[config.mk]
export PLATFORM = asap7
export DESIGN_NAME = instr_encoder_loader
export DESIGN_NICKNAME = d
export VERILOG_FILES = /design/src/rtl/instr_encoder_loader.sv
export SDC_FILE = /design/constraint.sdc
export NUM_CORES = 1
export LEC_CHECK = 0
export BUFFER_PORTS_ARGS = -buffer_cell BUFx2_ASAP7_75t_R
export CORE_UTILIZATION = 45
export CORNER = TC
export CTS_BUF_LIST = BUFx16f_ASAP7_75t_R
export DETAILED_ROUTE_END_ITERATION = 8
export GPL_ROUTABILITY_DRIVEN = 0
export PLACE_DENSITY = 0.73
export SLEW_MARGIN = 10
export SYNTH_ARGS = -nofsm -noshare
export SYNTH_HDL_FRONTEND = slang
export SYNTH_SLANG_ARGS = --single-unit
export TNS_END_PERCENT = 1
[constraint.sdc]
# times in ps, capacitances in fF
create_clock -name clk -period 411 [get_ports clk]
set_input_delay 20.55 -clock clk [delete_from_list [all_inputs] [get_ports clk]]
set_output_delay 20.55 -clock clk [all_outputs]
set_load 0.5 [all_outputs]
[src/rtl/instr_encoder_loader.sv]
// Packs RV32I instruction fields into 32-bit words and streams them with byte addresses to an imem loader.
// Optional immediate range checking on out_err is enabled by defining IMM_RANGE_CHECK_EN.
module instr_encoder_loader #(
  parameter int ADDR_W    = 10,
  parameter int BASE_ADDR = 0,
  parameter int CNT_W     = 10
) (
  input  logic              clk,
  input  logic              reset,
  input  logic              start,
  input  logic [CNT_W-1:0]  count,
  input  logic              in_valid,
  output logic              in_ready,
  input  logic [6:0]        op,
  input  logic [4:0]        rd,
  input  logic [4:0]        rs1,
  input  logic [4:0]        rs2,
  input  logic [2:0]        funct3,
  input  logic [6:0]        funct7,
  input  logic [31:0]       imm,
  output logic              out_valid,
  input  logic              out_ready,
  output logic [31:0]       out_instr,
  output logic [ADDR_W-1:0] out_addr,
  output logic              out_err,
  output logic              done,
  output logic [1:0]        dbg_state
);

  // Handshake: a transfer happens on a rising edge where valid && ready; a source holds
  // valid and its payload stable until that edge, and ready may depend on valid.

  typedef enum logic [1:0] {
    S_IDLE  = 2'd0,
    S_RUN   = 2'd1,
    S_FLUSH = 2'd2,
    S_DONE  = 2'd3
  } state_t;

  localparam logic [2:0] FMT_I = 3'b000;
  localparam logic [2:0] FMT_S = 3'b001;
  localparam logic [2:0] FMT_B = 3'b010;
  localparam logic [2:0] FMT_J = 3'b011;
  localparam logic [2:0] FMT_U = 3'b100;
  localparam logic [2:0] FMT_R = 3'b111;

  state_t             state, state_nx;
  logic [2:0]         fmt;
  logic [31:0]        enc;
  logic               imm_bad;
  logic               accept;
  logic [CNT_W-1:0]   remaining;
  logic [ADDR_W-1:0]  addr;

  always_comb begin
    fmt = FMT_R;
    case (op)
      7'b0010011, 7'b0000011, 7'b1100111: fmt = FMT_I;
      7'b0100011:                         fmt = FMT_S;
      7'b1100011:                         fmt = FMT_B;
      7'b1101111:                         fmt = FMT_J;
      7'b0110111, 7'b0010111:             fmt = FMT_U;
      default:                            fmt = FMT_R;
    endcase
  end

  always_comb begin
    enc = {funct7, rs2, rs1, funct3, rd, op};
    case (fmt)
      FMT_I: enc = {imm[11:0], rs1, funct3, rd, op};
      FMT_S: enc = {imm[11:5], rs2, rs1, funct3, imm[4:0], op};
      FMT_B: enc = {imm[12], imm[10:5], rs2, rs1, funct3, imm[4:1], imm[11], op};
      FMT_J: enc = {imm[20], imm[10:1], imm[11], imm[19:12], rd, op};
      FMT_U: enc = {imm[31:12], rd, op};
      default: enc = {funct7, rs2, rs1, funct3, rd, op};
    endcase
  end

`ifdef IMM_RANGE_CHECK_EN
  // Flags immediates that the chosen format cannot represent; the truncated word still goes out.
  always_comb begin
    imm_bad = 1'b0;
    case (fmt)
      FMT_I, FMT_S: imm_bad = (imm[31:11] != {21{imm[11]}});
      FMT_B:        imm_bad = (imm[31:12] != {20{imm[12]}}) || imm[0];
      FMT_J:        imm_bad = (imm[31:20] != {12{imm[20]}}) || imm[0];
      FMT_U:        imm_bad = (imm[11:0] != 12'd0);
      default:      imm_bad = 1'b0;
    endcase
  end

  always_ff @(posedge clk) begin
    if (reset) out_err <= 1'b0;
    else if (accept) out_err <= imm_bad;
  end
`else
  logic unused_imm_lsb;
  assign imm_bad        = 1'b0;
  assign unused_imm_lsb = imm[0] | imm_bad;
  assign out_err        = 1'b0;
`endif

  always_ff @(posedge clk) begin
    if (reset) state <= S_IDLE;
    else       state <= state_nx;
  end

  always_comb begin
    state_nx = state;
    in_ready = 1'b0;
    done     = 1'b0;
    case (state)
      S_IDLE: begin
        if (start) state_nx = (count == '0) ? S_DONE : S_RUN;
      end
      S_RUN: begin
        // Single output register: refill in the same cycle it drains.
        in_ready = !out_valid || out_ready;
        if (in_valid && in_ready && remaining == CNT_W'(1)) state_nx = S_FLUSH;
      end
      S_FLUSH: begin
        if (out_valid && out_ready) state_nx = S_DONE;
      end
      S_DONE: begin
        done     = 1'b1;
        state_nx = S_IDLE;
      end
      default: state_nx = S_IDLE;
    endcase
  end

  assign accept    = in_valid && in_ready;
  assign dbg_state = state;

  always_ff @(posedge clk) begin
    if (reset) begin
      remaining <= '0;
      addr      <= ADDR_W'(BASE_ADDR);
      out_valid <= 1'b0;
      out_instr <= 32'd0;
      out_addr  <= ADDR_W'(BASE_ADDR);
    end else begin
      if (state == S_IDLE && start) begin
        remaining <= count;
        addr      <= ADDR_W'(BASE_ADDR);
      end
      if (accept) begin
        out_instr <= enc;
        out_addr  <= addr;
        addr      <= addr + ADDR_W'(4);
        remaining <= remaining - CNT_W'(1);
        out_valid <= 1'b1;
      end else if (out_valid && out_ready) begin
        out_valid <= 1'b0;
      end
    end
  end

endmodule

Word level (Yosys, flattened, before mapping)
Index checks and enable logic that the tools add are counted.

Input bits: 79. Register bits: 65. Word-level logic and storage cells: 57. Output and inout bits: 48.

Multiplexer cells: 15. Equal/unequal tests: 19. $add $sub $neg: 2. Reduce and logical (&&, ||, !) cells: 15.

Operators by type and width (number): case mux 32 bit (5 select lines) (1); 2-to-1 mux 10 bit (4); equality test 7 bit, second input constant (3); case mux 3 bit (5 select lines) (1); equality test 7 x 5 -> 1 bit, second input constant (2); equality test 7 x 6 -> 1 bit, second input constant (2); adder 10 x 3 -> 10 bit, second input constant (1); equality test 10 x 1 -> 1 bit, second input constant (1); logical NOT 10 bit (1); subtractor 10 x 1 -> 10 bit, second input constant (1); 2-to-1 mux 2 bit (4); case mux 2 bit (4 select lines) (1); equality test 7 x 2 -> 1 bit, second input constant (1); equality test 3 x 2 -> 1 bit, second input constant (2); != test 2 bit, second input constant (3); logical AND 1 bit (5); equality test 2 bit, second input constant (2); 2-to-1 mux 1 bit (4); nonzero test 2 bit (2); equality test 3 x 1 -> 1 bit, second input constant (1); equality test 3 bit, second input constant (1); logical NOT 3 bit (1); AND reduction 3 bit (1); OR reduction 3 bit (1); 5 further kinds (5).

Logic depth before layout (Yosys ltp)
Gate-level depths: netlist of run 1.

Word-level depth: 6. Gate-level depth with buffers: 8. Mapped depth without buffers: 5.

Worst setup path after synthesis of run 1
No wires, ideal clock.

Path type: reg-to-reg. Start point: reg remaining[1]. End point: reg remaining[7]. Stages on the path, launching flop included: 6. Period minus slack after synthesis: 250.9 ps. Buffers on the path: 0. Arrival: 230.7 ps. Path slack: 160.1 ps. Library setup time: 20.2 ps. Cells stage by stage: DFFHQNx1 -> AND4x1 -> AND4x1 -> AND3x1 -> OR3x1 -> OA211x2.

Word-level cells in the longest chain between the ends: 2.

Ends and longest elaborated chain: start, declared (line 52) `logic [CNT_W-1:0] remaining;`; start signal, assigned (line 144) `remaining <= count;`; start signal, assigned (line 151) `remaining <= remaining - CNT_W'(1);`; subtractor 10 x 1 -> 10 bit (line 151); 2-to-1 mux 10 bit (line 147) `if (accept) begin`.

No other way between the ends. A chain may end at the register's enable or synchronous reset.

Worst setup path after layout of run 1
Start point: reg state[1], in the netlist dbg_state[1]. End point: reg addr[7].

Word-level cells in the longest chain between the ends: 4.

Ends and longest elaborated chain: start, declared (line 47) `state_t state, state_nx;`; start signal, assigned (line 105) `else state <= state_nx;`; equality test 2 x 1 -> 1 bit (line 112) `case (state)`; 2-to-1 mux 1 bit (line 112); logical AND 1 bit (line 132) `assign accept = in_valid && in_ready;`; 2-to-1 mux 10 bit / nonzero test 2 bit (equally long branches); end signal, assigned (line 138) `addr <= ADDR_W'(BASE_ADDR);`; end signal, assigned (line 145) `addr <= ADDR_W'(BASE_ADDR);`; end signal, assigned (line 150) `addr <= addr + ADDR_W'(4);`; end, declared (line 53) `logic [ADDR_W-1:0] addr;`.

Parallel ways exist; a longest one is shown, timed or not.

==> metrics, run 1 <==
sequential share of the synthesized area 0.3669; simple logic cell fraction of the synthesized area 0.2211; Cell Chain, Critical Path INVx5, OR4x1, BUFx3, OR4x1, AOI21x1; final instance area 61.28 um^2; Worst Hold Depth 3; final net count 591; # diodes 0; path depth of the worst reg2reg path 5; grt total ovfl 0; final wirelength 1.119 mm; Period minus WS final 321.6 ps; postcts setup bufs 0; CTS H-tree lvls 3; Post-Synthesis Cells 397; Placed Instance Area 57.97 um^2; DRT Pass-1 Iters 4; routed len/inst 1.887 um; Clock Root Buffer BUFx16f; Yosys reg bits 61; Initial Util 0.4581; CP max FO 19; Min-Delay Path Class in -> reg; clock sinks 61; worst stage delay on the critical path 89 ps; RSZ-0062 raised after global routing no; Power per Cell Area 9004 nW/um^2; via count 4100; setup_tns 0 ps; hold path endpoint remaining[9]$_SDFFE_PP0P_; Fin Clk Skew 3.424 ps; xor/xnor share of the synthesized area 0.003308; share of cells above drive strength 1 0.4642; crit path kind reg -> reg; count of input and output buffers 123; clock latency on the worst-skew pair 46 ps; Fillers 601; cts-stage hold buffer count 0; HP Start count[9]; Clock Path Buffers 2; total core area 105.8 um^2; largest net degree at the start of global routing 47; worst r2r src dbg_state[1]$_SDFFE_PP0P_; DIE WIDTH 12.38 um; final setup fails 0; largest family of logic cells by synthesized area compound AO/OA/AOI/OAI gates; row count 38; Layout area overhead 26.41%; status completed; mapped cell area 48.48 um^2; R2R Path End addr[7]$_SDFFE_PP0P_; post-synthesis compound-gate area fraction 0.3080; static leakage power 57.51 nW; Hold Vio Cnt, Final 0; fin crit share 0.7824; DIE HEIGHT 12.38 um; Worst EP required 440 ps; # resized after CTS 0; max_slew headroom 0.5363; f_max 3.110 GHz; Reg clk slew, reported paths 10 ps; Distinct cells, synth 34; Worst Setup End Kind register; vias in the first global route 4025; peak supply drop 3758 uV; global-route wire length before repair 1.790 mm; total CTS buffers 9; total of max-cap violations 0; YS warnings 1; syn_area_per_cell 0.1221 um^2; fin. max-slew vios 0; final HPWL from detailed placement 848.7 um; Slew @ Worst Pin 148.4 ps; Setup crit start kind register; TritonCTS clock tree done; Arrival @ worst endpoint 351 ps; Via density 6.914; CP most frequent cell OR4x1; DRC 0; Adder-Cell Fraction of Synth Area 0; Detail Route Antenna Nets 0; die area 153.2 um^2; flop2flop setup slack 89 ps; Tot GR Track Use 0.08918; Slowest-stage cell, CP OR4x1; DR iter-0 viols 106; Ports 127
==> worst max path at each step <==
stage          slack [ps]  cells past startpoint                    endpoint                      start
6_report               89                      5        addr[7]$_SDFFE_PP0P_  dbg_state[1]$_SDFFE_PP0P_
5_1_grt                77                      5  out_instr[28]$_SDFFE_PP0P_  dbg_state[1]$_SDFFE_PP0P_
4_1_cts                92                      5        addr[7]$_SDFFE_PP0P_  dbg_state[1]$_SDFFE_PP0P_
3_5_place_dp           93                      5        addr[7]$_SDFFE_PP0P_  dbg_state[1]$_SDFFE_PP0P_
3_3_place_gp           97                      5        addr[7]$_SDFFE_PP0P_  dbg_state[1]$_SDFFE_PP0P_
2_1_floorplan         160                      5   remaining[7]$_SDFFE_PP0P_  remaining[1]$_SDFFE_PP0P_
==> area by class of cell <==
type | instances | area (um^2) | area share
sequential | 61 | 17.79 | 0.2903
tie | 3 | 0.1312 | 0.002141
clock inverter | 7 | 0.4228 | 0.006900
clock buffer | 9 | 2.887 | 0.04711
inverter | 58 | 2.624 | 0.04283
tap | 76 | 2.216 | 0.03616
multi-input combinational | 251 | 25.81 | 0.4211
timing repair buffer | 128 | 9.404 | 0.1535
==> routing by layer <==
metal | GRT usage | wire length, um
M7 | 0 | 0
M6 | 0 | 0
M5 | 0.04409 | 76
M4 | 0.03868 | 125
M3 | 0.1637 | 498
M2 | 0.1941 | 418
==> stage by stage <==
step	total power, mW	hold WS (ps)	std cells	utilization	setup WS (ps)
2_1_floorplan	0.2892	27.92	399	-	160.1
3_3_place_gp	0.3193	49.44	577	0.5478	96.60
3_5_place_dp	0.3201	49.84	577	0.5478	93.42
4_1_cts	0.5540	0.9036	593	0.5791	92.27
5_1_grt	0.5660	1.078	593	0.5791	77.31
6_report	0.5517	0.9290	593	0.5791	89.42
==> worst max-delay path, delay by kind of cell (launching register included) <==
family                 cells  cell delay, ps
flip-flops                 1              84
buffers and inverters      2              68
AO/OA/AOI/OAI              1              13
AND/OR/NAND/NOR            2             132
==> Yosys cell counts, drive strengths merged <==
| library cell | count | area share |
|---|---|---|
| XNOR2 | 1 | 0.0033 |
| AND4 | 9 | 0.019 |
| AO221 | 12 | 0.036 |
| TIELO | 1 | 0.00090 |
| NAND3 | 1 | 0.0033 |
| OAI21 | 4 | 0.0096 |
| OR4 | 9 | 0.020 |
| BUF | 26 | 0.046 |
| AOI211 | 3 | 0.011 |
| OA211 | 25 | 0.060 |
| AOI21 | 12 | 0.029 |
| OA21 | 47 | 0.099 |
| AO22 | 1 | 0.0027 |
| OAI22 | 1 | 0.0030 |
| AO32 | 4 | 0.0096 |
| AND5 | 3 | 0.0072 |
| AOI22 | 1 | 0.0030 |
| AO21 | 25 | 0.045 |
| NAND2 | 23 | 0.044 |
| AND3 | 27 | 0.049 |
| NOR2 | 6 | 0.011 |
| INV | 58 | 0.054 |
| OR2 | 2 | 0.0036 |
| DFFHQN | 61 | 0.37 |
| OR5 | 3 | 0.0072 |
| OR3 | 16 | 0.029 |
| AND2 | 16 | 0.029 |
==> sequential cells by signal, summed over array words and instances, names as in the netlist <==
signal     flops
out_addr       8
out_instr     32
out_valid      1
dbg_state      2
remaining     10
addr           8
==> kinds of logic after synthesis <==
| kind of cell | after synthesis |
|---|---|
| AO/OA/AOI/OAI | 135 |
| AND/OR/NAND/NOR | 115 |
| buffers and inverters | 84 |
| flip-flops | 61 |
| XOR/XNOR | 1 |
| other | 1 |
==> power by group <==
group | internal (mW) | switching, mW
Sequential | 0.201 | 0.00966
Combinational | 0.0565 | 0.0492
Clock | 0.154 | 0.0810
Total | 0.412 | 0.140
==> cell usage in the layout (no fill, tap or decap) <==
cell type,instances
NAND2x1,21
AOI21x1,12
AO32x1,4
AO21x1,25
AO221x1,12
AOI211x1,3
AND3x1,27
INVx1,57
INVx5,1
BUFx2,123
INVx3,3
OR5x1,3
TIELOx1,3
OR4x1,7
BUFx3,5
AND4x1,9
AOI22x1,1
XNOR2x2,1
AND5x1,3
BUFx16f,9
OR4x2,2
OAI22x1,1
OAI21x1,4
NAND3x1,1
DFFHQNx1,61
OA211x2,25
INVx2,4
OA21x2,47
AO22x1,1
OR3x1,16
NOR2x1,6
AND2x2,16
NAND2x2,2
OR2x2,2
Power figures use the tool's default switching activity.
==> inputs of run 2 (changes only) <==
ABC_AREA = 1   (was default)
PLACE_DENSITY = 0.74   (was 0.73)
clock period = 275 ps   (was 411 ps; I/O delays follow)
==> run 2 against run 1 <==
Against the previous run:
- critical path depth is 4 higher
- wire length is 11% higher
- critical endpoint is now out_instr[22]$_SDFFE_PP0P_
- first-iteration DRC count is 34% lower
- synthesized cell count increased by 21%
- die area grew 14%
- non-clock buffer count rose by 49
==> metrics, run 2 <==
Ports 127 (unchanged); Power Internal 643.4 uW (+56%); Adder-Cell Fraction of Synth Area 0 (unchanged); mapped cell area 56.66 um^2 (+17%); fin. max-slew vios 0 (unchanged); RSZ-0062 raised after global routing no; Slew @ Worst Pin 150.4 ps (+1.983 ps); via count 4490 (+9.5%); post-synthesis compound-gate area fraction 0.3258 (+0.01781); Reg clk slew, reported paths 10 ps (about the same); Clock power frac 0.394 (-0.032); syn_area_per_cell 0.1175 um^2 (-3.7%); worst setup path start dbg_state[1]$_SDFFE_PP0P_; Hold Vio Cnt, Final 0 (unchanged); max_slew headroom 0.5301 (-0.006195); Post-synth top flop DFFHQNx1; Placed Instance Area 67.05 um^2 (+16%); worst r2r src dbg_state[1]$_SDFFE_PP0P_; Worst EP required 308 ps (-132 ps); DIE WIDTH 13.22 um (+6.8%); final HPWL from detailed placement 964 um (+14%); postcts setup bufs 0 (unchanged); net switching power 259.4 uW (+86%); Fillers 646 (+7.5%); global-route wire length before repair 2.069 mm (+16%); fin crit share 0.9631 (+0.1807); grt total ovfl 0 (unchanged); total CTS buffers 9 (unchanged); die area 174.8 um^2 (+14%); TritonCTS clock tree done; sequential share of the synthesized area 0.3139 (-0.05297); Arrival @ worst endpoint 298 ps (-53 ps); Post-Synthesis Cells 482 (+21%); final setup fails 0 (unchanged); clock latency on the worst-skew pair 46 ps (about the same); xor/xnor share of the synthesized area 0.008492 (+0.005184); sequential power share 0.350 (-0.032); Via density 6.142 (-11%); DRC 0 (unchanged); Period minus WS final 264.8 ps (-56.73 ps); DRT Pass-1 Iters 4 (unchanged); Biggest register out_instr; final instance area 73.28 um^2 (+20%); Worst Setup End Kind register; Setup crit start kind register; Min-Delay Path Class in -> reg; Async SR Flop Fraction 0 (unchanged); Post-synth top cells 77 x INVx1, 61 x DFFHQNx1, 59 x AOI21x1, 52 x AO21x1, 47 x NAND2x1; multi-input logic area 32.51 um^2 (+26%); post-layout util 0.5922 (+0.01311); Detail Route Antenna Nets 0 (unchanged); Distinct cells, synth 30 (-12%); Layout area overhead 29.34%; YS warnings 1 (unchanged); top flop regs out_instr: 32 flops, remaining: 10 flops; f_max 3.776 GHz (+21%); total of max-cap violations 0 (unchanged); DIE HEIGHT 13.22 um (+6.8%); total power 902.9 uW (+64%); top cells by area, synth DFFHQNx1 31%, AOI21x1 12%, AO21x1 8.0%; DR iter-0 viols 70 (-34%); Clock Path Buffers 2 (unchanged); Clock Root Buffer BUFx16f; CTS H-tree lvls 3 (unchanged); Power per Cell Area 12320 nW/um^2 (+37%); share of cells above drive strength 1 0.4160 (-0.04819); top cell type's share of synthesized area 0.3139 (-0.05297); static leakage power 67.16 nW (+17%); routed len/inst 1.700 um (-9.9%); Worst Hold Margin 2.620 ps (+1.691 ps); Comb power frac 0.256 (+0.064); Switching Share 0.2873 (+0.03386); commonest non-fill, non-tap cell in the layout BUFx2; setup_tns 0 ps (unchanged); clock sinks 61 (unchanged); Initial Util 0.4579 (about the same); CP max FO 22 (+3); HP Start op[4]; status completed; peak supply drop 5741 uV (+53%); count of input and output buffers 123 (unchanged); final wirelength 1.243 mm (+11%); # diodes 0 (unchanged); total core area 123.7 um^2 (+17%); # resized after CTS 0 (unchanged); Yosys reg bits 61 (unchanged); largest family of logic cells by synthesized area compound AO/OA/AOI/OAI gates; Tot GR Track Use 0.08967 (+0.0004966); max reg flops 32 (unchanged); largest net degree at the start of global routing 42 (-11%); crit path kind reg -> reg; leading area contributor after synthesis DFFHQNx1; simple logic cell fraction of the synthesized area 0.2396 (+0.01853); final net count 723 (+22%); row count 41 (+7.9%); Fin Clk Skew 2.903 ps (-0.5216 ps); vias in the first global route 4550 (+13%); Reg area 17.79 um^2 (unchanged); most frequent cells in the layout 163 x BUFx2, 78 x INVx1, 61 x DFFHQNx1; most frequent cell after synthesis INVx1
==> run 2: cell count changes after synthesis, moves of 8 or more <==
cell,delta
AOI21x1,+47
AO21x1,+27
NAND2x1,+26
OA211x2,-22
INVx1,+21
AND3x1,-19
NOR2x1,+17
AO221x1,-12
NAND3x1,+9
NOR2x2,+8
OAI21x1,+8
==> run 2: layout make-up <==
class	count	share of cell area
flip-flops and latches	61	0.2427
multi-input cells	308	0.4437
clock buffers	9	0.03940
tie cells	3	0.001791
repair buffers	177	0.1821
inverters	84	0.05193
clock inverters	7	0.005770
well taps	82	0.03263
==> run 2: metrics by stage <==
stage	std cells	setup WS [ps]
2_1_floorplan	484	31.08
3_3_place_gp	675	22.00
3_5_place_dp	675	18.24
4_1_cts	730	12.57
5_1_grt	731	0.8051
6_report	731	10.15
==> run 2: worst max-delay path: stages (launching register included) <==
cell and delay, ps:
DFFHQNx1 62, INVx4 15, NOR2x2 15, AND2x4 25, NAND2x2 25, BUFx6f 34, AO21x1 24, AOI21x1 11
AOI21x1 13, BUFx2 19
==> run 2: final timing paths <==
check / slack (ps) / cells after the start / to
min: 3 / 2 / out_instr[4]$_SDFFE_PP0P_
max: 10 / 9 / out_instr[22]$_SDFFE_PP0P_
min reg2reg: 54 / 1 / out_addr[7]$_SDFFE_PP0P_
max reg2reg: 10 / 9 / out_instr[22]$_SDFFE_PP0P_
==> run 2: cells by family after synthesis <==
kind of cell,after synthesis
simple gates,131
xor+xnor,3
flops,61
buf+inv,112
other cells,1
compound gates,174
==> run 2: what timing repair did <==
action,in CTS,in global routing
setup endpoints to repair,0,0
hold buffers,39,1
endpoints found under the hold margin,28,1
==> run 2: per-layer routing <==
metal	global-route usage	wire, um	vias up
M7	0	0	-
M6	0	0	0
M5	0.03116	47	0
M4	0.05311	160	61
M3	0.1675	569	245
M2	0.1915	466	2300
M1	-	-	1884
==> run 2: power by group through the flow <==
stage	clock, mW	sequential [mW]	combinational (mW)
2_1_floorplan	0	0.323	0.163
5_1_grt	0.368	0.317	0.244
6_report	0.355	0.316	0.231
4_1_cts	0.359	0.316	0.232
3_3_place_gp	0	0.321	0.219
3_5_place_dp	0	0.322	0.221
==> inputs of run 3 (changes only) <==
CORE_UTILIZATION = 30   (was 45)
PLACE_DENSITY = default   (was 0.74)
==> run 3 against run 2 <==
Against the previous run:
- power decreased by 0.80%
- first-iteration DRC count up 7.1%
- worst setup slack improved by 2.4 ps
- die area up 42%
- wire length grew 3.8%
- via count grew 0.22%
- clock-buffer cell count stayed put
- cell area rose by 0.46%
==> metrics, run 3 (same netlist as run 2, synthesis figures left out) <==
Worst EP required 310 ps (+2 ps); cts-stage hold buffer count 40 (+2.6%); f_max 3.810 GHz (+0.91%); die area 247.8 um^2 (+42%); vias in the first global route 4554 (+0.088%); most frequent cells in the layout 163 x BUFx2, 79 x INVx1, 61 x DFFHQNx1; commonest non-fill, non-tap cell in the layout BUFx2; hold path endpoint out_instr[2]$_SDFFE_PP0P_; Hold Vio Cnt, Final 0 (unchanged); count of input and output buffers 123 (unchanged); DIE HEIGHT 15.74 um (+19%); max_slew headroom 0.5574 (+0.02731); Via density 6.024 (-1.9%); clock sinks 61 (unchanged); Detail Route Antenna Nets 0 (unchanged); Worst Hold Depth 2 (unchanged); CP max FO 20 (-9.1%); status completed; fin. max-slew vios 0 (unchanged); CTS H-tree lvls 3 (unchanged); peak supply drop 3697 uV (-36%); total of max-cap violations 0 (unchanged); Setup crit start kind register; routed len/inst 1.727 um (+1.6%); top flop regs out_instr: 32 flops, remaining: 10 flops; final wirelength 1.290 mm (+3.8%); Placed Instance Area 67.49 um^2 (+0.65%); TritonCTS clock tree done; Arrival @ worst endpoint 297 ps (about the same); static leakage power 66.86 nW (-0.44%); Slew @ Worst Pin 141.6 ps (-8.738 ps); Reg clk slew, reported paths 10 ps (about the same); row count 50 (+22%); Fin Clk Skew 2.974 ps (+0.07133 ps); final net count 722 (-0.14%); # resized after CTS 0 (unchanged); fin crit share 0.9544 (-0.008705); setup_tns 0 ps (unchanged); DIE WIDTH 15.74 um (+19%); postcts setup bufs 0 (unchanged); DRC 0 (unchanged); Clock Root Buffer BUFx16f; max reg flops 32 (unchanged); Worst Setup End Kind register; global-route wire length before repair 2.069 mm (unchanged); total CTS buffers 9 (unchanged); Biggest register out_instr; via count 4500 (+0.22%); clock latency on the worst-skew pair 47 ps (about the same); Ports 127 (unchanged); Period minus WS final 262.5 ps (-2.394 ps); DR iter-0 viols 75 (+7.1%); Min-Delay Path Class in -> reg; total core area 185.2 um^2 (+50%); largest net degree at the start of global routing 42 (unchanged); R2R Path End out_instr[25]$_SDFFE_PP0P_; Initial Util 0.3060 (-0.1519); final instance area 73.61 um^2 (+0.46%); share of cells above drive strength 1 0.4127 (-0.003351); HP Start op[2]; worst r2r src dbg_state[1]$_SDFFE_PP0P_; grt total ovfl 0 (unchanged); Power per Cell Area 12170 nW/um^2 (-1.2%); RSZ-0062 raised after global routing no; crit path kind reg -> reg; Clock Path Buffers 2 (unchanged); # diodes 0 (unchanged); Tot GR Track Use 0.06543 (-0.02424); worst setup path start dbg_state[1]$_SDFFE_PP0P_; path depth of the worst reg2reg path 9 (unchanged); final HPWL from detailed placement 996.6 um (+3.4%); flop2flop setup slack 13 ps (+2 ps); final setup fails 0 (unchanged); DRT Pass-1 Iters 3 (-1); Layout area overhead 29.93%
## run 3: cell types whose count changed in the layout (fill, tap and decap cells not counted), sizes merged
cell,before,now
INV,91,90
BUF,186,185
## run 3: metal layers
metal / routed length (um) / GRT usage / share of wire
M6: 0 / 0 / 0
M5: 45 / 0.01527 / 0.035
M4: 152 / 0.04199 / 0.12
M2: 478 / 0.1296 / 0.37
M7: 0 / 0 / 0
M3: 615 / 0.1323 / 0.48
## run 3: how the worst max path moves through the flow
stage,end,slack [ps],cells past startpoint
floorplan,addr[6]$_SDFFE_PP0P_,31,8
global placement,addr[5]$_SDFFE_PP0P_,29,6
detailed placement,addr[5]$_SDFFE_PP0P_,26,6
CTS,out_instr[29]$_SDFFE_PP0P_,17,9
global route,out_instr[26]$_SDFFE_PP0P_,5,9
finish,out_instr[25]$_SDFFE_PP0P_,13,9
## run 3: layout make-up
| type | count | area [um^2] |
|---|---|---|
| clock buffer | 9 | 2.887 |
| multi-input combinational | 308 | 32.51 |
| clock inverter | 6 | 0.3208 |
| inverter | 84 | 3.805 |
| tap | 100 | 2.916 |
| sequential | 61 | 17.79 |
| fill | 940 | 111.6 |
| timing repair buffer | 176 | 13.25 |
| tie | 3 | 0.1312 |
## run 3: worst max-delay path: stages, from the launching register on
cell	delay [ps]
DFFHQNx1	62
INVx4	16
NOR2x2	14
AND2x4	25
NAND2x2	15
BUFx3	37
AO21x1	29
AOI21x1	12
AOI21x1	12
BUFx2	19
## run 3: where the power goes
group          switching [mW]  internal (mW)  total, mW
clock network           0.120          0.228      0.348
logic                   0.119          0.110      0.230
registers              0.0152          0.302      0.318
total                   0.255          0.641      0.896
## run 3: metrics by stage
step | setup slack (ps) | total power, mW | instances | utilization | hold slack [ps]
floorplan | 31.08 | 0.4860 | 484 | - | 21.91
finish | 12.54 | 0.8957 | 747 | 0.3976 | 1.867
CTS | 17.42 | 0.9030 | 747 | 0.3976 | 0.1600
global route | 4.652 | 0.9243 | 747 | 0.3976 | 0.7627
detailed placement | 25.99 | 0.5435 | 692 | 0.3645 | 41.10
global placement | 29.36 | 0.5421 | 692 | 0.3645 | 40.36
